The PDK used here is IHP SG13G2 with a modified .lib file: the timing, capacitance and power values were changed, while the .lef, .gds and wire RC files are unchanged. All results below are for the modified .lib, and differ from what the original PDK gives.

<file path="src/rtl/alu_pkg.sv">
// Shared constants for the ALU: control-word field positions, named opcodes
// and the result-select encoding used by each bit slice.
package alu_pkg;

    // ALU_cont field layout
    localparam int unsigned CONT_W   = 4;
    localparam int unsigned AINV_BIT = 3;
    localparam int unsigned BNEG_BIT = 2;
    localparam int unsigned OP_LSB   = 0;
    localparam int unsigned OP_W     = 2;

    // Named operations (full ALU_cont values)
    localparam logic [CONT_W-1:0] OPC_AND    = 4'b0000;
    localparam logic [CONT_W-1:0] OPC_OR     = 4'b0001;
    localparam logic [CONT_W-1:0] OPC_ADD    = 4'b0010;
    localparam logic [CONT_W-1:0] OPC_SUB    = 4'b0110;
    localparam logic [CONT_W-1:0] OPC_SLT    = 4'b0111;
    localparam logic [CONT_W-1:0] OPC_SLT_BA = 4'b1011;
    localparam logic [CONT_W-1:0] OPC_NOR    = 4'b1100;
    localparam logic [CONT_W-1:0] OPC_NAND   = 4'b1101;

    // Result select carried in ALU_cont[1:0]
    typedef enum logic [OP_W-1:0] {
        SEL_AND = 2'b00,
        SEL_OR  = 2'b01,
        SEL_ADD = 2'b10,
        SEL_SLT = 2'b11
    } alu_sel_e;

endpackage

</file>
<file path="src/rtl/alu_bit_slice.sv">
// One-bit ALU slice: optional operand inversion, full adder, and a 4-way
// result mux. The adder always runs so the carry chain is valid for every op.
module alu_bit_slice
    import alu_pkg::*;
(
    input  logic     a,
    input  logic     b,
    input  logic     ainv,
    input  logic     bneg,
    input  logic     carry_in,
    input  logic     less,
    input  alu_sel_e op,
    output logic     result,
    output logic     carry_out,
    output logic     sum
);

    logic aa;
    logic bb;

    assign aa        = ainv ? ~a : a;
    assign bb        = bneg ? ~b : b;
    assign sum       = aa ^ bb ^ carry_in;
    assign carry_out = (aa & bb) | (carry_in & (aa ^ bb));

    // Result mux; SLT passes the externally supplied less bit
    always_comb begin
        result = 1'b0;
        case (op)
            SEL_AND: result = aa & bb;
            SEL_OR:  result = aa | bb;
            SEL_ADD: result = sum;
            SEL_SLT: result = less;
            default: result = 1'b0;
        endcase
    end

endmodule

</file>
<file path="src/rtl/alu_4bit.sv">
// Ripple-carry ALU built from alu_bit_slice with registered result and flags.
// Set-less-than feeds the true sign of the sum back into slice 0.
module alu_4bit
    import alu_pkg::*;
#(
    parameter int unsigned WIDTH = 4
) (
    input  logic              clk,
    input  logic              rst,
    input  logic [WIDTH-1:0]  A,
    input  logic [WIDTH-1:0]  B,
    input  logic [CONT_W-1:0] ALU_cont,
    input  logic              Cin,
    output logic [WIDTH-1:0]  X,
    output logic              Cout,
    output logic              Zero,
    output logic              Overflow
);

    logic [WIDTH-1:0] sum_v;
    logic [WIDTH-1:0] res_v;
    logic             a_msb;
    logic             b_msb;
    logic             ovf;
    logic             set;
    logic             carry_msb;
    alu_sel_e         sel;

    assign sel = alu_sel_e'(ALU_cont[OP_LSB +: OP_W]);

    for (genvar i = 0; i < WIDTH; i++) begin : g_slice
        logic ci;
        logic co;
        logic r;
        logic s;

        if (i == 0) begin : g_lsb
            assign ci = Cin;
        end else begin : g_upper
            assign ci = g_slice[i-1].co;
        end

        alu_bit_slice u_slice (
            .a         (A[i]),
            .b         (B[i]),
            .ainv      (ALU_cont[AINV_BIT]),
            .bneg      (ALU_cont[BNEG_BIT]),
            .carry_in  (ci),
            .less      ((i == 0) ? set : 1'b0),
            .op        (sel),
            .result    (r),
            .carry_out (co),
            .sum       (s)
        );

        assign res_v[i] = r;
        assign sum_v[i] = s;
    end

    // Signed overflow and set-less-than derived from the MSB slice
    assign a_msb     = ALU_cont[AINV_BIT] ? ~A[WIDTH-1] : A[WIDTH-1];
    assign b_msb     = ALU_cont[BNEG_BIT] ? ~B[WIDTH-1] : B[WIDTH-1];
    assign ovf       = (a_msb == b_msb) && (sum_v[WIDTH-1] != a_msb);
    assign set       = sum_v[WIDTH-1] ^ ovf;
    assign carry_msb = g_slice[WIDTH-1].co;

    // Output registers; reset clears result and reports Zero for X=0
    always_ff @(posedge clk or posedge rst) begin
        if (rst) begin
            X        <= '0;
            Cout     <= 1'b0;
            Zero     <= 1'b1;
            Overflow <= 1'b0;
        end else begin
            X        <= res_v;
            Cout     <= carry_msb;
            Zero     <= (res_v == '0);
            Overflow <= ovf;
        end
    end

endmodule

</file>
<file path="config.mk">
export PLATFORM = ihp-sg13g2
export DESIGN_NAME = alu_4bit
export DESIGN_NICKNAME = d
export VERILOG_FILES = /design/src/rtl/alu_pkg.sv /design/src/rtl/alu_bit_slice.sv /design/src/rtl/alu_4bit.sv
export SDC_FILE = /design/constraint.sdc
export NUM_CORES = 1
export LEC_CHECK = 0
export BUFFER_PORTS_ARGS = -buffer_cell sg13g2_buf_1
export CORE_AREA = 24 24 87 90
export DETAILED_ROUTE_END_ITERATION = 10
export DIE_AREA = 0 0 111 114
export HOLD_SLACK_MARGIN = 0.05
export LIB_FILES = /design/modified/sg13g2_stdcell_typ_1p20V_25C.lib
export SLEW_MARGIN = 20
export SYNTH_ARGS = -nofsm -noshare
export SYNTH_HDL_FRONTEND = slang
export SYNTH_SLANG_ARGS = --single-unit
</file>
<file path="constraint.sdc">
create_clock -name clk -period 4.03 [get_ports clk]
set_clock_uncertainty 0.05 [all_clocks]
set_input_delay 0.806 -clock clk [delete_from_list [all_inputs] [get_ports clk]]
set_output_delay 0.806 -clock clk [all_outputs]
set_load 0.02 [all_outputs]
</file>
<file path="ihp-sg13g2_excerpts/config.mk">
# From ihp-sg13g2/config.mk (excerpt)
# The design's config.mk overrides what is set with ?=.
export DONT_USE_CELLS += \
sg13g2_lgcp_1 \
sg13g2_sighold \
sg13g2_slgcp_1 \
sg13g2_dfrbp_2
export IO_PLACER_V ?= Metal2
export IO_PLACER_H ?= Metal3
export MIN_ROUTING_LAYER    ?= Metal2
export MAX_ROUTING_LAYER    ?= Metal5
</file>
<file path="ihp-sg13g2_excerpts/tech.lef">
# From ihp-sg13g2/lef/sg13g2_tech.lef (excerpt)
LAYER Metal2
  TYPE ROUTING ;
  DIRECTION VERTICAL ;
  PITCH 0.48 ;
  WIDTH 0.20 ;
END Metal2
LAYER Metal3
  TYPE ROUTING ;
  DIRECTION HORIZONTAL ;
  PITCH 0.42 ;
  WIDTH 0.20 ;
END Metal3
LAYER Metal4
  TYPE ROUTING ;
  DIRECTION VERTICAL ;
  PITCH 0.48 ;
  WIDTH 0.20 ;
END Metal4
LAYER Metal5
  TYPE ROUTING ;
  DIRECTION HORIZONTAL ;
  PITCH 0.42 ;
  WIDTH 0.20 ;
END Metal5
# From ihp-sg13g2/lef/sg13g2_stdcell.lef (excerpt)
SITE CoreSite
  CLASS CORE ;
  SIZE 0.48 BY 3.78 ;
END CoreSite
</file>
<file path="ihp-sg13g2_excerpts/setRC.tcl">
# From ihp-sg13g2/setRC.tcl (excerpt)
# Resistance in kohm and capacitance in pF, per um of wire. Final timing uses extracted values instead.
set_layer_rc -layer Metal2 -resistance 2.53519E-03 -capacitance 1.69121E-04
set_layer_rc -layer Metal3 -resistance 1.54329E-03 -capacitance 1.82832E-04
set_layer_rc -layer Metal4 -resistance 6.31424E-04 -capacitance 1.66454E-04
set_layer_rc -layer Metal5 -resistance 6.84051E-04 -capacitance 8.57431E-05
set_wire_rc -signal -resistance 2.07259E-03 -capacitance 1.73072E-04
set_wire_rc -clock -resistance 2.48603E-03 -capacitance 1.44812E-04
</file>
<file path="ihp-sg13g2_excerpts/modified/cells.lib">
/* modified .lib (not the original values) */
/* Excerpt of the modified library that the flow read. Cells: for some kinds of gate, the type with
   the most instances after synthesis of run 1. Some cells of the worst setup path after synthesis
   of run 1 are included. Delay tables are given for some arcs of that path, cut to the rows and
   columns near its slews and loads. Where several tables fit an arc's edges, the slowest sets its
   delay; tables that set no delay on this path are left out. The other tables are samples, cut to
   their first index points. Other cells, attributes and tables are omitted. */
/* /design/modified/sg13g2_stdcell_typ_1p20V_25C.lib (modified) */
library (sg13g2_stdcell_typ_1p20V_25C) {
  delay_model : table_lookup;
  capacitive_load_unit (1,pf);
  leakage_power_unit : "1pW";
  time_unit : "1ns";
  voltage_unit : "1V";
  input_threshold_pct_fall : 50;
  input_threshold_pct_rise : 50;
  nom_voltage : 1.2;
  output_threshold_pct_fall : 50;
  output_threshold_pct_rise : 50;
  slew_lower_threshold_pct_fall : 20;
  slew_lower_threshold_pct_rise : 20;
  slew_upper_threshold_pct_fall : 80;
  slew_upper_threshold_pct_rise : 80;
  power_lut_template (POWER_7x7ds1) {
    variable_1 : input_transition_time;
    variable_2 : total_output_net_capacitance;
  }
  lu_table_template (TIMING_DELAY_7x7ds1) {
    variable_1 : input_net_transition;
    variable_2 : total_output_net_capacitance;
  }
  power_lut_template (passive_POWER_7x1ds1) {
    variable_1 : input_transition_time;
  }
  cell (sg13g2_a21oi_1) {
    area : 9.072;
    cell_leakage_power : 123.635;
    pin (Y) {
      direction : "output";
      function : "!((A1*A2)+B1)";
    }
    pin (A1) {
      direction : "input";
      capacitance : 0.0039181;
      rise_capacitance : 0.0038817;
      fall_capacitance : 0.0039545;
    }
    pin (A2) {
      direction : "input";
      capacitance : 0.00396434;
      rise_capacitance : 0.00402457;
      fall_capacitance : 0.00390411;
    }
    pin (B1) {
      direction : "input";
      capacitance : 0.00374178;
      rise_capacitance : 0.00383344;
      fall_capacitance : 0.00365013;
    }
  }
  cell (sg13g2_a22oi_1) {
    area : 10.8486;
    pin (Y) {
      direction : "output";
      function : "!((A1*A2)+(B1*B2))";
      timing () {
        related_pin : "A2";
        timing_sense : negative_unate;
        timing_type : combinational;
        when : "(A1 * B1)";
        cell_fall (TIMING_DELAY_7x7ds1) {
          index_1 ("0.174, 0.3294, 0.6408, 1.263");
          index_2 ("0.001, 0.0234");
          values ( \
            "0.182361, 0.392553", \
            "0.236361, 0.491931", \
            "0.311753, 0.64895", \
            "0.411718, 0.882471" \
          );
        }
      }
    }
    pin (A1) {
      direction : "input";
      capacitance : 0.00403469;
      rise_capacitance : 0.00400474;
      fall_capacitance : 0.00406465;
    }
    pin (A2) {
      direction : "input";
      capacitance : 0.0040244;
      rise_capacitance : 0.00409118;
      fall_capacitance : 0.00395763;
    }
    pin (B1) {
      direction : "input";
      capacitance : 0.00394923;
      rise_capacitance : 0.00412757;
      fall_capacitance : 0.00377091;
    }
    pin (B2) {
      direction : "input";
      capacitance : 0.00392001;
      rise_capacitance : 0.00400243;
      fall_capacitance : 0.0038376;
    }
  }
  cell (sg13g2_and2_1) {
    area : 9.072;
    cell_leakage_power : 86.6943;
    pin (X) {
      direction : "output";
      function : "(A*B)";
      timing () {
        related_pin : "A";
        timing_sense : positive_unate;
        timing_type : combinational;
        cell_rise (TIMING_DELAY_7x7ds1) {
          index_1 ("0.0186, 0.0966");
          index_2 ("0.001, 0.0234, 0.039");
          values ( \
            "0.0676235, 0.137784, 0.182361", \
            "0.100457, 0.17161, 0.216109" \
          );
        }
      }
    }
    pin (A) {
      direction : "input";
      capacitance : 0.00294937;
      rise_capacitance : 0.00295147;
      fall_capacitance : 0.00294726;
    }
    pin (B) {
      direction : "input";
      capacitance : 0.0029419;
      rise_capacitance : 0.00300382;
      fall_capacitance : 0.00287998;
    }
  }
  cell (sg13g2_buf_16) {
    area : 45.36;
    cell_leakage_power : 1066.75;
    pin (X) {
      direction : "output";
      function : "A";
      timing () {
        related_pin : "A";
        timing_sense : positive_unate;
        timing_type : combinational;
        cell_rise (TIMING_DELAY_7x7ds1) {
          index_1 ("0.0186, 0.0966");
          index_2 ("0.001, 0.3744");
          values ( \
            "0.0906708, 0.210506", \
            "0.151648, 0.273417" \
          );
        }
      }
    }
    pin (A) {
      direction : "input";
      capacitance : 0.0189254;
      rise_capacitance : 0.0192427;
      fall_capacitance : 0.018608;
    }
  }
  cell (sg13g2_dfrbpq_1) {
    area : 48.9888;
    cell_leakage_power : 536.042;
    pin (Q) {
      direction : "output";
      function : "IQ";
      timing () {
        related_pin : "CLK";
        timing_sense : non_unate;
        timing_type : rising_edge;
        cell_rise (TIMING_DELAY_7x7ds1) {
          index_1 ("0.0186, 0.0966");
          index_2 ("0.001, 0.0234");
          values ( \
            "0.196953, 0.279161", \
            "0.244293, 0.327225" \
          );
        }
      }
    }
    pin (CLK) {
      direction : "input";
      capacitance : 0.00310204;
      rise_capacitance : 0.00332567;
      fall_capacitance : 0.00284114;
      internal_power () {
        rise_power (passive_POWER_7x1ds1) {
          index_1 ("0.0186, 0.0966");
          values ( \
            "0.0104945, 0.0101275" \
          );
        }
      }
    }
    pin (D) {
      direction : "input";
      capacitance : 0.00158997;
      rise_capacitance : 0.00157867;
      fall_capacitance : 0.00160129;
    }
    pin (RESET_B) {
      direction : "input";
      capacitance : 0.00569706;
      rise_capacitance : 0.00570818;
      fall_capacitance : 0.00568779;
    }
    ff (IQ,IQN) {
      clear : "RESET_B'";
      clocked_on : "CLK";
      next_state : "D";
    }
  }
  cell (sg13g2_inv_1) {
    area : 5.4432;
    cell_leakage_power : 42.2121;
    pin (Y) {
      direction : "output";
      function : "!(A)";
      timing () {
        related_pin : "A";
        timing_sense : negative_unate;
        timing_type : combinational;
        cell_rise (TIMING_DELAY_7x7ds1) {
          index_1 ("0.0186, 0.0966, 0.174");
          index_2 ("0.001, 0.0234, 0.039");
          values ( \
            "0.0324922, 0.134137, 0.202456", \
            "0.0629368, 0.201259, 0.2723", \
            "0.0781457, 0.254427, 0.333754" \
          );
        }
      }
    }
    pin (A) {
      direction : "input";
      capacitance : 0.0029248;
      rise_capacitance : 0.00297758;
      fall_capacitance : 0.00287202;
    }
  }
  cell (sg13g2_mux2_1) {
    area : 18.144;
    cell_leakage_power : 150.267;
    pin (X) {
      direction : "output";
      function : "(!S*A0)+(S*A1)";
      timing () {
        related_pin : "A0";
        timing_sense : positive_unate;
        timing_type : combinational;
        cell_rise (TIMING_DELAY_7x7ds1) {
          index_1 ("0.0186, 0.0966");
          index_2 ("0.001, 0.0234");
          values ( \
            "0.0832059, 0.157582", \
            "0.120608, 0.195335" \
          );
        }
      }
    }
    pin (A0) {
      direction : "input";
      capacitance : 0.00286397;
      rise_capacitance : 0.0029077;
      fall_capacitance : 0.00282022;
    }
    pin (A1) {
      direction : "input";
      capacitance : 0.00297115;
      rise_capacitance : 0.00301471;
      fall_capacitance : 0.00292759;
    }
    pin (S) {
      direction : "input";
      capacitance : 0.00520182;
      rise_capacitance : 0.00524949;
      fall_capacitance : 0.00515415;
    }
  }
  cell (sg13g2_nand2_1) {
    area : 7.2576;
    cell_leakage_power : 68.2463;
    pin (Y) {
      direction : "output";
      function : "!(A*B)";
    }
    pin (A) {
      direction : "input";
      capacitance : 0.00363627;
      rise_capacitance : 0.00368883;
      fall_capacitance : 0.00358372;
    }
    pin (B) {
      direction : "input";
      capacitance : 0.00375243;
      rise_capacitance : 0.003901;
      fall_capacitance : 0.00360385;
    }
  }
  cell (sg13g2_nand3b_1) {
    area : 12.7008;
    pin (Y) {
      direction : "output";
      function : "!(!A_N*B*C)";
      timing () {
        related_pin : "A_N";
        timing_sense : positive_unate;
        timing_type : combinational;
        cell_rise (TIMING_DELAY_7x7ds1) {
          index_1 ("0.174, 0.3294");
          index_2 ("0.001, 0.0234");
          values ( \
            "0.166566, 0.26638", \
            "0.212505, 0.314705" \
          );
        }
      }
    }
    pin (A_N) {
      direction : "input";
      capacitance : 0.00280043;
      rise_capacitance : 0.00283818;
      fall_capacitance : 0.00276266;
    }
    pin (B) {
      direction : "input";
      capacitance : 0.00374609;
      rise_capacitance : 0.00387928;
      fall_capacitance : 0.0036129;
    }
    pin (C) {
      direction : "input";
      capacitance : 0.0037672;
      rise_capacitance : 0.00392005;
      fall_capacitance : 0.00361435;
    }
  }
  cell (sg13g2_nor3_1) {
    area : 9.072;
    cell_leakage_power : 106.494;
    pin (Y) {
      direction : "output";
      function : "!(A+B+C)";
    }
    pin (A) {
      direction : "input";
      capacitance : 0.00304109;
      rise_capacitance : 0.00299983;
      fall_capacitance : 0.00308234;
    }
    pin (B) {
      direction : "input";
      capacitance : 0.00305248;
      rise_capacitance : 0.00304278;
      fall_capacitance : 0.0030622;
    }
    pin (C) {
      direction : "input";
      capacitance : 0.00292775;
      rise_capacitance : 0.00300594;
      fall_capacitance : 0.00284955;
    }
  }
  cell (sg13g2_nor4_2) {
    area : 21.7728;
    pin (Y) {
      direction : "output";
      function : "!(A+B+C+D)";
      timing () {
        related_pin : "C";
        timing_sense : negative_unate;
        timing_type : combinational;
        cell_rise (TIMING_DELAY_7x7ds1) {
          index_1 ("0.174, 0.3294");
          index_2 ("0.001, 0.0468");
          values ( \
            "0.197931, 0.629545", \
            "0.2324, 0.703858" \
          );
        }
      }
    }
    pin (A) {
      direction : "input";
      capacitance : 0.00581647;
      rise_capacitance : 0.00574927;
      fall_capacitance : 0.00588365;
    }
    pin (B) {
      direction : "input";
      capacitance : 0.00577433;
      rise_capacitance : 0.00575681;
      fall_capacitance : 0.00579185;
    }
    pin (C) {
      direction : "input";
      capacitance : 0.00572878;
      rise_capacitance : 0.00575715;
      fall_capacitance : 0.00570041;
    }
    pin (D) {
      direction : "input";
      capacitance : 0.00558931;
      rise_capacitance : 0.00577587;
      fall_capacitance : 0.00540275;
    }
  }
  cell (sg13g2_o21ai_1) {
    area : 9.072;
    cell_leakage_power : 108.91;
    pin (Y) {
      direction : "output";
      function : "!((A1+A2)*B1)";
      timing () {
        related_pin : "B1";
        timing_sense : negative_unate;
        timing_type : combinational;
        when : "(!A1 * A2)";
        cell_fall (TIMING_DELAY_7x7ds1) {
          index_1 ("0.0186, 0.0966, 0.174, 0.3294");
          index_2 ("0.001, 0.0234");
          values ( \
            "0.0457987, 0.188132", \
            "0.0769781, 0.247358", \
            "0.0935347, 0.297987", \
            "0.114718, 0.376059" \
          );
        }
      }
      internal_power () {
        related_pin : "B1";
        rise_power (POWER_7x7ds1) {
          index_1 ("0.0186, 0.0966, 0.174");
          index_2 ("0.001, 0.0234");
          values ( \
            "0.001519, 0.00197964", \
            "0.00138144, 0.00176794", \
            "0.00151444, 0.00163819" \
          );
        }
      }
    }
    pin (A1) {
      direction : "input";
      capacitance : 0.00350641;
      rise_capacitance : 0.00360275;
      fall_capacitance : 0.00341008;
    }
    pin (A2) {
      direction : "input";
      capacitance : 0.00347422;
      rise_capacitance : 0.00366864;
      fall_capacitance : 0.00327981;
    }
    pin (B1) {
      direction : "input";
      capacitance : 0.00333802;
      rise_capacitance : 0.0034316;
      fall_capacitance : 0.00324443;
    }
  }
  cell (sg13g2_or2_2) {
    area : 10.8864;
    cell_leakage_power : 151.307;
    pin (X) {
      direction : "output";
      function : "(A+B)";
      timing () {
        related_pin : "A";
        timing_sense : positive_unate;
        timing_type : combinational;
        cell_rise (TIMING_DELAY_7x7ds1) {
          index_1 ("0.0186, 0.0966");
          index_2 ("0.001, 0.0468");
          values ( \
            "0.0719036, 0.149242", \
            "0.116772, 0.19494" \
          );
        }
      }
    }
    pin (A) {
      direction : "input";
      capacitance : 0.00334028;
      rise_capacitance : 0.00332434;
      fall_capacitance : 0.00335624;
    }
    pin (B) {
      direction : "input";
      capacitance : 0.00310574;
      rise_capacitance : 0.003177;
      fall_capacitance : 0.00303446;
    }
  }
  cell (sg13g2_xor2_1) {
    area : 14.5152;
    cell_leakage_power : 164.487;
    pin (X) {
      direction : "output";
      function : "(A^B)";
      timing () {
        related_pin : "A";
        timing_sense : positive_unate;
        timing_type : combinational;
        when : "!B";
        cell_rise (TIMING_DELAY_7x7ds1) {
          index_1 ("0.0186, 0.0966, 0.174");
          index_2 ("0.0234, 0.039");
          values ( \
            "0.394829, 0.568495", \
            "0.464312, 0.638408", \
            "0.510925, 0.68468" \
          );
        }
      }
      internal_power () {
        related_pin : "B";
        rise_power (POWER_7x7ds1) {
          index_1 ("0.0186, 0.0966, 0.174");
          index_2 ("0.001, 0.0234, 0.039");
          values ( \
            "0.00408185, 0.00384134, 0.00371699", \
            "0.00368155, 0.00364966, 0.00356932", \
            "0.00359214, 0.00360431, 0.00354535" \
          );
        }
      }
    }
    pin (A) {
      direction : "input";
      capacitance : 0.00666451;
      rise_capacitance : 0.00674383;
      fall_capacitance : 0.00658518;
    }
    pin (B) {
      direction : "input";
      capacitance : 0.00595731;
      rise_capacitance : 0.00605145;
      fall_capacitance : 0.00586316;
    }
  }
}
</file>
(results with the modified .lib)
* Cells and area after synthesis of run 1, for the excerpt's cell types
** Instances and area
- nand2_1 :: count 9, area 65.3 um^2
- o21ai_1 :: count 8, area 72.6 um^2
- dfrbpq_1 :: count 7, area 342.9 um^2
- xor2_1 :: count 7, area 101.6 um^2
- nor3_1 :: count 7, area 63.5 um^2
- a21oi_1 :: count 6, area 54.4 um^2
- or2_2 :: count 4, area 43.5 um^2
- and2_1 :: count 4, area 36.3 um^2
- inv_1 :: count 4, area 21.8 um^2
- nand3b_1 :: count 3, area 38.1 um^2
- a22oi_1 :: count 3, area 32.5 um^2
- mux2_1 :: count 2, area 36.3 um^2
- buf_16 :: count 1, area 45.4 um^2
- nor4_2 :: count 1, area 21.8 um^2
- other types (20) :: count 38, area 440.9 um^2
- total :: count 104, area 1416.9 um^2

* Cell delays on the worst setup path before layout of run 1
No wires, ideal clock.
** Start of the path
- Path kind :: input-to-reg
- Input arrival :: 0.8060 ns
** Arcs
- buf_16 :: timing arc A->X, edges rise->rise, slew at the input 0.0000 ns, load capacitance 0.0339 pF, cell delay 0.0866 ns, output arrival 0.8926 ns
- xor2_1 :: timing arc A->X, edges rise->rise, slew at the input 0.0349 ns, load capacitance 0.0366 pF, cell delay 0.5568 ns, output arrival 1.4494 ns
- a22oi_1 :: timing arc A2->Y, edges rise->fall, slew at the input 0.6262 ns, load capacitance 0.0092 pF, cell delay 0.4308 ns, output arrival 1.8802 ns
- nor3_2 :: timing arc A->Y, edges fall->rise, slew at the input 0.2875 ns, load capacitance 0.0130 pF, cell delay 0.2771 ns, output arrival 2.1573 ns
- nand3b_1 :: timing arc A_N->Y, edges rise->rise, slew at the input 0.2355 ns, load capacitance 0.0039 pF, cell delay 0.1979 ns, output arrival 2.3552 ns
- nand4_1 :: timing arc D->Y, edges rise->fall, slew at the input 0.0863 ns, load capacitance 0.0088 pF, cell delay 0.2553 ns, output arrival 2.6105 ns
- nor4_2 :: timing arc C->Y, edges fall->rise, slew at the input 0.2214 ns, load capacitance 0.0034 pF, cell delay 0.2320 ns, output arrival 2.8425 ns
- o21ai_1 :: timing arc B1->Y, edges rise->fall, slew at the input 0.1714 ns, load capacitance 0.0016 pF, cell delay 0.0984 ns, output arrival 2.9410 ns
** End of the path
- Data arrival time :: 2.9410 ns
- Required time :: 3.8073 ns
- Setup slack :: 0.8663 ns

(results with the modified .lib)
==> summary.md, run 1 <==
| Metric | Value |
|---|---|
| Fillers | 266 |
| Mapped Area | 1420 um2 |
| PD cells | 126 nW/um2 |
| Hpwl dp | 2440 um |
| P_sw | 64.1 uW |
| Worst vdd ir | 0.216 mV |
| GPL Wtd Cong | 0.487 |
| Number of antenna violations at the first check in global routing | 0 |
| Grt total ovfl | 0 |
| Util after Layout | 40.5% |
| Clock-pin slew of the registers on the worst-case setup and hold paths | 0.08 ns |
| Drt wl/cell | 21.7 um |
| Net Count, Synth | 119 |
| CTS tree | built |
| Die Area | 12700 um2 |
| Share of the synthesized area in the top cell type | 24.2% |
| Sequential share of the synthesized area | 24.2% |
| Metal2 Usage GRT | 9.41% |
| Sequential power share | 52.3% |
| Yosys cell types | 34 |
| Crit. End Element | flop |
| Starting DRT DRC Count | 39 |
| Share of layout cells above drive strength 1 | 9.30% |
| Critical Path AT | 3.19 ns |
| Slowest cell on crit path | xor2_1 |
| Largest net degree at the start of global routing | 9 |
| Routed wire length | 2800 um |
| Finished Layout Cells | 129 |
| RSZ-0062 raised after global routing | false |
| Clock sinks | 7 |
| Delay-heaviest family, CP | simple AND/OR/NAND/NOR gates |
| CP Launch Type | primary input |
| Crit-path max cell delay | 0.57 ns |
| DRC viols | 0 |
| CTS root buf | buf_2 |
| Die X | 111 um |
| Final net count | 145 |
| Detail Route Antenna Nets | 0 |
| Vias | 753 |
| Worst Path Buf+Inv | 1 |
| P_int | 130 uW |
| Dominant cells by area after synthesis | dfrbpq_1 24%, xor2_1 7.2%, o21ai_1 5.1% |
| Max-fanout violation count | 0 |
| Grt Metal3 use | 4.49% |
| Max clock buf depth | 2 |
| Mean Syn Cell Area | 13.6 um2 |
| Ys flop type | dfrbpq_1 |
| Final setup fails | 0 |
| Crit-path cells | buf_1, xor2_1, a22oi_1, nor3_2, nand3b_1, nand4_1, nor4_2, o21ai_1 |
| First-pass GRT wire length | 4720 um |
| Status | complete, no violations |
| DR pass1 iterations | 4 |
| Cell count after synthesis | 104 |
| Post-cts sizing count | 0 |
| Dominant cell type by area after synthesis | dfrbpq_1 |
| Synthesized flop and latch total | 7 |
| GRT Total Usage | 3.30% |
| Comb pwr share | 34.7% |
| CP Class | in -> reg |
| Worst EP required | 4.08 ns |
| Starting density of the core | 37.3% |
| Tightest Hold Check Type | in -> async |
| Top Ports | 22 |
| N_taps | 0 |
| H-tree Lvls | 1 |
| Clock power share | 12.9% |
| Most used routing layer | Metal2 |
| Slew of the pin with the lowest slew margin | 0.655 ns |
| Number of global-route vias before repair | 774 |
| Top-count cell post-synth | nand2_1 |
| Post-Route Setup TNS | 0 ns |
| Syn-to-layout area delta | 8.71% |
| Leak | 103 nW |
| TritonCTS Buffers | 3 |
| Ys Warns | 1 |
| CORE AREA | 3800 um2 |
| Postcts setup bufs | 0 |
| Post-synth top cells | 9 x nand2_1, 8 x o21ai_1, 7 x dfrbpq_1, 7 x nor3_1, 7 x xor2_1 |
| Rows | 16 |
| Ant diodes | 0 |
| Max Cap Violations | 0 |
| Pre-CTS setup slack | 0.579 ns |
| Dpl cells | 125 |
| # port buffers | 21 |
| Final cycle utilization of the critical path | 77.8% |
| Die height | 114 um |
| Final count of pins violating max slew | 0 |
| Sw Ratio | 33.0% |
| CP Max Fanout | 7 |
| Tmin final | 3.14 ns |
| Hold Vio Cnt, Final | 0 |
| Quantity of hold-fixing buffers added after cts | 0 |
| Final worst slack | 0.894 ns |
| Fmax | 0.319 GHz |
| Slew margin rel. | 73.9% |
| Metal4 Track Usage GR | 0% |
| Via-per-instance ratio | 5.84 |
==> state kept, by name, indices dropped and copies added (netlist names) <==
signal and cells:
Cout 1, X 4, Zero 1, Overflow 1
==> power by group through the flow <==
stage	Sequential, mW	Combinational (mW)	Clock [mW]
after global routing	0.102	0.0770	0.0288
after global placement	0.104	0.0664	0
final	0.102	0.0676	0.0252
after floorplan	0.110	0.0449	0
after detailed placement	0.104	0.0684	0
after CTS	0.102	0.0683	0.0258
==> worst max path at each step <==
| stage | startpoint | to | slack [ns] | cells past startpoint |
|---|---|---|---|---|
| after detailed placement | ALU_cont[3] | Zero | 0.58 | 8 |
| after floorplan | ALU_cont[3] | Zero | 0.87 | 8 |
| after global placement | ALU_cont[3] | Zero | 0.71 | 8 |
| after global routing | ALU_cont[3] | Zero | 0.62 | 8 |
| final | ALU_cont[3] | Zero | 0.89 | 8 |
| after CTS | ALU_cont[3] | Zero | 0.86 | 8 |
==> cells by family (layout without fill, tap and decap cells) <==
group                  count (synthesis)  count (layout)  share of synthesized area, %
flip-flops                             7               7                          24.2
multiplexers                           3               3                          3.97
XOR/XNOR                              10              10                          10.2
buffers and inverters                  8              33                          7.94
AND/OR/NAND/NOR                       54              54                          37.4
AO/OA/AOI/OAI                         22              22                          16.3
==> layout by cell type, fill, tap and decap left out <==
cell type,n
inv_1,5
and2_1,4
nor4_2,1
or2_1,4
nor3_2,1
nand2_1,9
nor4_1,1
dfrbpq_1,7
nand3b_1,3
nand2b_1,3
and3_1,2
o21ai_1,8
a21oi_2,1
a221oi_1,3
buf_1,25
buf_2,3
or3_1,2
xor2_1,7
mux2_2,1
mux2_1,2
a21o_1,1
a21oi_1,6
a22oi_1,3
nand3_1,3
nor2_1,6
or2_2,4
nand4_1,1
or3_2,1
nor3_1,7
xnor2_1,3
or4_1,1
nor2b_1,1
==> metrics by stage <==
step / hold slack (ns) / area (um2) / total power, mW
after floorplan: 0.998 / 1420 / 0.155
after global placement: 1.13 / 1510 / 0.170
after detailed placement: 1.13 / 1510 / 0.172
after CTS: 1.04 / 1540 / 0.196
after global routing: 1.08 / 1540 / 0.208
final: 1.05 / 1540 / 0.195
==> layer usage <==
metal | vias to the layer above | part of all wire, % | wire (um)
Metal1 | 422 | - | -
Metal2 | 327 | 58 | 1620
Metal3 | 4 | 41 | 1160
Metal4 | 0 | 0.93 | 26
Metal5 | - | 0 | 0
==> area by class of cell <==
class	count	area, um2	share of cell area, %
multi-input cells	89	962	62.4
flip-flops and latches	7	343	22.3
repair buffers	25	181	11.8
clock buffers	3	27.2	1.77
inverters	4	21.8	1.41
clock inverters	1	5.44	0.353
(Power assumes the default switching activity.)
==> run 2, diff against run 1 <==
Settings changed: ABC_AREA from default to 1.
Clock period 4.03 ns to 3.3 ns, I/O delays scaled along.
(results with the modified .lib)
==> summary.md, run 2 <==
| Metric | Value |
|---|---|
| N_taps | 0 (unchanged) |
| Mean Syn Cell Area | 12.9 um2 (-5.6%) |
| Slew margin rel. | 87.6% (+14 points) |
| Post-Route Setup TNS | 0 ns (unchanged) |
| DR pass1 iterations | 3 (-1) |
| Max clock buf depth | 2 (unchanged) |
| Post-synth top cells | 11 x nand2_1, 10 x inv_1, 7 x dfrbpq_1, 7 x nor2_1, 7 x nor2b_2 |
| Ant diodes | 0 (unchanged) |
| Die X | 111 um (unchanged) |
| Die height | 114 um (unchanged) |
| Detail Route Antenna Nets | 0 (unchanged) |
| GRT Total Usage | 2.33% (-0.98 points) |
| Final worst slack | 0.846 ns (-0.0479 ns) |
| CP Launch Type | primary input |
| Clock sinks | 7 (unchanged) |
| Critical Path AT | 2.53 ns (-0.66 ns) |
| Finished Layout Cells | 104 (-19%) |
| Mapped Area | 1020 um2 (-28%) |
| H-tree Lvls | 1 (unchanged) |
| Worst vdd ir | 0.348 mV (+61%) |
| Synthesized flop and latch total | 7 (unchanged) |
| TritonCTS Buffers | 3 (unchanged) |
| PD cells | 188 nW/um2 (+49%) |
| Final net count | 120 (-17%) |
| CP Class | in -> reg |
| Max-fanout violation count | 0 (unchanged) |
| Largest register FFs | 4 (unchanged) |
| Routed wire length | 1900 um (-32%) |
| Dominant cell type by area after synthesis | dfrbpq_1 |
| Routed wl Metal4 | 0 um (-100%) |
| Status | complete, no violations |
| Worst EP required | 3.37 ns (-0.71 ns) |
| CTS tree | built |
| RSZ-0062 raised after global routing | false |
| Drt wl/cell | 18.3 um (-16%) |
| Ys Warns | 1 (unchanged) |
| Slew of the pin with the lowest slew margin | 0.311 ns (-0.344 ns) |
| Dpl cells | 100 (-20%) |
| Share of layout cells above drive strength 1 | 16.3% (+7.0 points) |
| GPL Wtd Cong | 0.534 (+9.6%) |
| Dominant cells by area after synthesis | dfrbpq_1 34%, nor2b_2 8.8%, nand2_1 7.9% |
| # port buffers | 21 (unchanged) |
| Most common cell after layout, fill and taps aside | buf_1 |
| Pwr Total | 226 uW (+16%) |
| Quantity of hold-fixing buffers added after cts | 0 (unchanged) |
| Tmin final | 2.45 ns |
| Fmax | 0.408 GHz |
| Yosys cell types | 19 (-44%) |
| Die Area | 12700 um2 (unchanged) |
| Slowest cell on crit path | xor2_1 |
| Top-count cell post-synth | nand2_1 |
| Number of antenna violations at the first check in global routing | 0 (unchanged) |
| Starting density of the core | 26.7% (-11 points) |
| Final setup fails | 0 (unchanged) |
| Sequential share of the synthesized area | 33.8% (+9.5 points) |
| Starting DRT DRC Count | 22 (-44%) |
| Top Ports | 22 (unchanged) |
| Postcts setup bufs | 0 (unchanged) |
| Final cycle utilization of the critical path | 74.4% |
| Worst path most repeated cell | nor2b_2 |
| Share of the synthesized area in the top cell type | 33.8% (+9.5 points) |
| Fillers | 267 (+0.38%) |
| Via-per-instance ratio | 4.99 (-15%) |
| Syn-to-layout area delta | 18.2% |
| DRC viols | 0 (unchanged) |
| First-pass GRT wire length | 3200 um (-32%) |
| Rows | 16 (unchanged) |
| Ys flop type | dfrbpq_1 |
| Grt total ovfl | 0 (unchanged) |
| Final count of pins violating max slew | 0 (unchanged) |
| Leak | 118 nW (+14%) |
| Hold Vio Cnt, Final | 0 (unchanged) |
| Pre-CTS setup slack | 0.594 ns (+0.0153 ns) |
| Largest reg by FF count | X |
| CP Max Fanout | 5 (-2) |
| Metal3 routed WL | 1070 um (-7.4%) |
| Tightest Hold Check Type | in -> reg |
| Max Cap Violations | 0 (unchanged) |
| Hpwl dp | 1740 um (-29%) |
| Net Count, Synth | 94 (-21%) |
| Post-cts sizing count | 0 (unchanged) |
| Crit-path cells | buf_1, xor2_1, nand2_1, inv_1, nor2_1, inv_1, and3_1, nor2_2, nor2b_2, nor2b_2, nor2b_2, nand2_2 |
| Most frequent cells in the layout | 21 x buf_1, 11 x inv_1, 11 x nand2_1 |
| CTS root buf | buf_2 |
| Number of global-route vias before repair | 541 (-30%) |
| Crit-path max cell delay | 0.38 ns (-0.19 ns) |
| Vias | 519 (-31%) |
| Clock-pin slew of the registers on the worst-case setup and hold paths | 0.08 ns (about the same) |
| Cell count after synthesis | 79 (-24%) |
| Metal2 WL | 829 um (-49%) |
| Largest net degree at the start of global routing | 8 (-1) |
| CORE AREA | 3800 um2 (unchanged) |
| Crit. End Element | flop |
## run 2: metal layers
layer	part of all wire (%)	vias to the layer above	global-route usage (%)
Metal5	0	-	0
Metal4	0	0	0
Metal3	56	0	4.12
Metal2	44	218	5.32
Metal1	-	301	-
## run 2: critical path, delay by kind of cell
kind                      cells  cell delay, ns
buffers and inverters         3            0.49
xor gates and xnor gates      1            0.38
and+or+nand+nor               8            1.00
## run 2: cell families after synthesis
group	count (synthesis)	share of synthesized area, %
compound gates	8	7.32
flops	7	33.8
buf+inv	10	5.36
simple gates	47	43.6
xor+xnor	7	10.0
## run 2: final timing paths
check,start,endpoint,slack (ns),cells after the start
max,ALU_cont[3],Zero,0.85,12
min in group asynchronous,rst,Cout,0.91,2
max in group asynchronous,rst,X[1],2.26,2
min,ALU_cont[0],X[3],0.84,4
## run 2: through the flow
| step | hold slack [ns] | area [um2] | utilization [%] |
|---|---|---|---|
| detailed placement | 0.986 | 1170 | 30.7 |
| CTS | 0.828 | 1200 | 31.6 |
| global placement | 0.985 | 1170 | 30.7 |
| finish | 0.835 | 1200 | 31.6 |
| global route | 0.889 | 1200 | 31.6 |
| floorplan | 0.852 | 1020 | - |
## run 2: cell type report
type | instances | area (um2) | area share [%]
Timing Repair Buffer | 21 | 152 | 12.7
Inverter | 10 | 54.4 | 4.53
Clock buffer | 3 | 27.2 | 2.27
Clock inverter | 1 | 5.44 | 0.453
Multi-Input combinational cell | 62 | 619 | 51.5
Sequential cell | 7 | 343 | 28.5
## run 2: power by group
| part | total [mW] | internal (mW) | switching [mW] |
|---|---|---|---|
| Clock | 0.0306 | 0.0109 | 0.0196 |
| Combinational | 0.0700 | 0.0225 | 0.0475 |
| Sequential | 0.125 | 0.123 | 0.00161 |
==> run 3, diff against run 2 <==
Settings changed: ABC_AREA 1 to 0.
Clock period 3.3 ns to 2.4 ns, I/O delays scaled along.
(results with the modified .lib)
==> summary.md, run 3 (synthesis gave the netlist of run 1 again) <==
| Metric | Value |
|---|---|
| Number of global-route vias before repair | 884 (+63%) |
| Worst hold slack | 0.726 ns (-0.110 ns) |
| Routed wl Metal4 | 52 um (+52 um) |
| DR pass1 iterations | 4 (+1) |
| Worst vdd ir | 0.482 mV (+39%) |
| Clock sinks | 7 (unchanged) |
| Ant diodes | 0 (unchanged) |
| Worst Path Buf+Inv | 3 (unchanged) |
| CORE AREA | 3800 um2 (unchanged) |
| Drt wl/cell | 19.1 um (+4.4%) |
| Max Cap Violations | 0 (unchanged) |
| Status | complete, no violations |
| Metal3 routed WL | 1300 um (+22%) |
| Hold Vio Cnt, Final | 0 (unchanged) |
| H-tree Lvls | 1 (unchanged) |
| Final net count | 175 (+46%) |
| Die height | 114 um (unchanged) |
| Most common cell after layout, fill and taps aside | buf_1 |
| Tmin final | 2.32 ns |
| Via-per-instance ratio | 5.53 (+11%) |
| Largest register FFs | 4 (unchanged) |
| Largest net degree at the start of global routing | 9 (+1) |
| Worst setup path startpoint | ALU_cont[3] |
| Number of antenna violations at the first check in global routing | 0 (unchanged) |
| Slowest cell on crit path | a221oi_1 |
| Final Cell Area | 1870 um2 (+56%) |
| CP Launch Type | primary input |
| Final count of pins violating max slew | 0 (unchanged) |
| Routed wire length | 3030 um (+60%) |
| DRC viols | 0 (unchanged) |
| Share of layout cells above drive strength 1 | 14.5% (-1.9 points) |
| Final setup fails | 0 (unchanged) |
| CP Class | in -> reg |
| DP Area | 1700 um2 (+45%) |
| First-pass GRT wire length | 4900 um (+53%) |
| Clock-pin slew of the registers on the worst-case setup and hold paths | 0.07 ns (about the same) |
| Leak | 92.0 nW (-22%) |
| Crit-path max cell delay | 0.34 ns (-0.04 ns) |
| GRT Total Usage | 3.40% (+1.1 points) |
| Syn-to-layout area delta | 32.3% |
| Crit. End Element | flop |
| Most frequent cells in the layout | 46 x buf_1, 9 x nand2_1, 9 x buf_2 |
| CTS tree | built |
| Post-Route Setup TNS | 0 ns (unchanged) |
| Max clock buf depth | 2 (unchanged) |
| CP Max Fanout | 5 (unchanged) |
| CTS root buf | buf_2 |
| Detail Route Antenna Nets | 0 (unchanged) |
| Die Area | 12700 um2 (unchanged) |
| P_int | 231 uW (+47%) |
| Critical Path AT | 2.38 ns (-0.15 ns) |
| Die X | 111 um (unchanged) |
| Grt total ovfl | 0 (unchanged) |
| Crit-path cells | buf_16, xor2_1, buf_2, buf_1, xor2_1, a221oi_1, a221oi_1, or2_1, nor4_2, o21ai_1 |
| PD cells | 185 nW/um2 (-1.7%) |
| Starting DRT DRC Count | 93 (+320%) |
| Tightest Hold Check Type | in -> async |
| Fillers | 256 (-4.1%) |
| Max-fanout violation count | 0 (unchanged) |
| TritonCTS Buffers | 3 (unchanged) |
| Rows | 16 (unchanged) |
| Top Ports | 22 (unchanged) |
| Sw Ratio | 33.2% (+2.8 points) |
| Clock power share | 12.1% (-1.4 points) |
| Starting density of the core | 37.3% (+11 points) |
| Fmax | 0.431 GHz |
| Worst EP required | 2.46 ns (-0.91 ns) |
| Vias | 879 (+69%) |
| P_sw | 115 uW (+67%) |
| RSZ-0062 raised after global routing | true |
| # port buffers | 21 (unchanged) |
| Metal2 WL | 1680 um (+100%) |
| Comb pwr share | 38.4% (+7.4 points) |
| Quantity of hold-fixing buffers added after cts | 0 (unchanged) |
| FF+latch area | 343 um2 (unchanged) |
| N_taps | 0 (unchanged) |
| GPL Wtd Cong | 0.509 (-4.7%) |
| Slew of the pin with the lowest slew margin | 0.406 ns (+0.0951 ns) |
| Util after Layout | 49.3% (+18 points) |
| Sequential power share | 49.4% (-6.0 points) |
| Largest reg by FF count | X |
| Final cycle utilization of the critical path | 96.6% |
| Area of the multi-input gates | 974 um2 (+57%) |
| Delay-heaviest family, CP | compound AO/OA/AOI/OAI gates |
| Hpwl dp | 2640 um (+52%) |
| Slew margin rel. | 83.8% (-3.8 points) |
-- run 3: changes by cell type in the layout (fill, tap and decap cells not counted), sizes merged, moves of 5 or more --
cell / change
buf: +34
nor2b: -7
or2: +7
inv: -6
nor2: -6
nor3: +6
a21oi: +5
-- run 3: layout make-up --
cell class	count	area share, %
Clock buffer	3	1.45
Clock inverter	1	0.290
Inverter	4	1.16
Multi-Input combinational cell	89	52.0
Sequential cell	7	18.3
Timing Repair Buffer	55	26.8
-- run 3: worst max path at each step --
stage	cells past startpoint	slack, ns	endpoint
2_1_floorplan	8	-0.38	Zero
3_3_place_gp	10	-0.21	Zero
3_5_place_dp	9	-0.26	Zero
4_1_cts	10	0.02	Zero
5_1_grt	9	-0.13	Zero
6_report	10	0.08	Zero
-- run 3: through the flow --
stage                     total power, mW  worst slack (ns)  std cells
after detailed placement            0.301            -0.261        150
after CTS                           0.342            0.0196        154
after global placement              0.297            -0.206        150
after global routing                0.369            -0.126        159
after floorplan                     0.261            -0.378        104
final                               0.346            0.0817        159
-- run 3: layer usage --
metal	global-route usage, %	part of all wire (%)
Metal5	0	0
Metal4	0	1.7
Metal3	5.00	43
Metal2	9.18	55
-- run 3: what timing repair did --
action / CTS / global route
setup endpoints to repair: 0 / 4
setup buffers: 0 / 5
gates resized for setup: 0 / 12
-- run 3: power by group through the flow --
stage / Clock [mW] / Combinational, mW / Sequential (mW)
6_report: 0.0419 / 0.133 / 0.171
5_1_grt: 0.0477 / 0.150 / 0.172
4_1_cts: 0.0432 / 0.127 / 0.171
3_5_place_dp: 0 / 0.127 / 0.174
3_3_place_gp: 0 / 0.123 / 0.174
2_1_floorplan: 0 / 0.0761 / 0.185
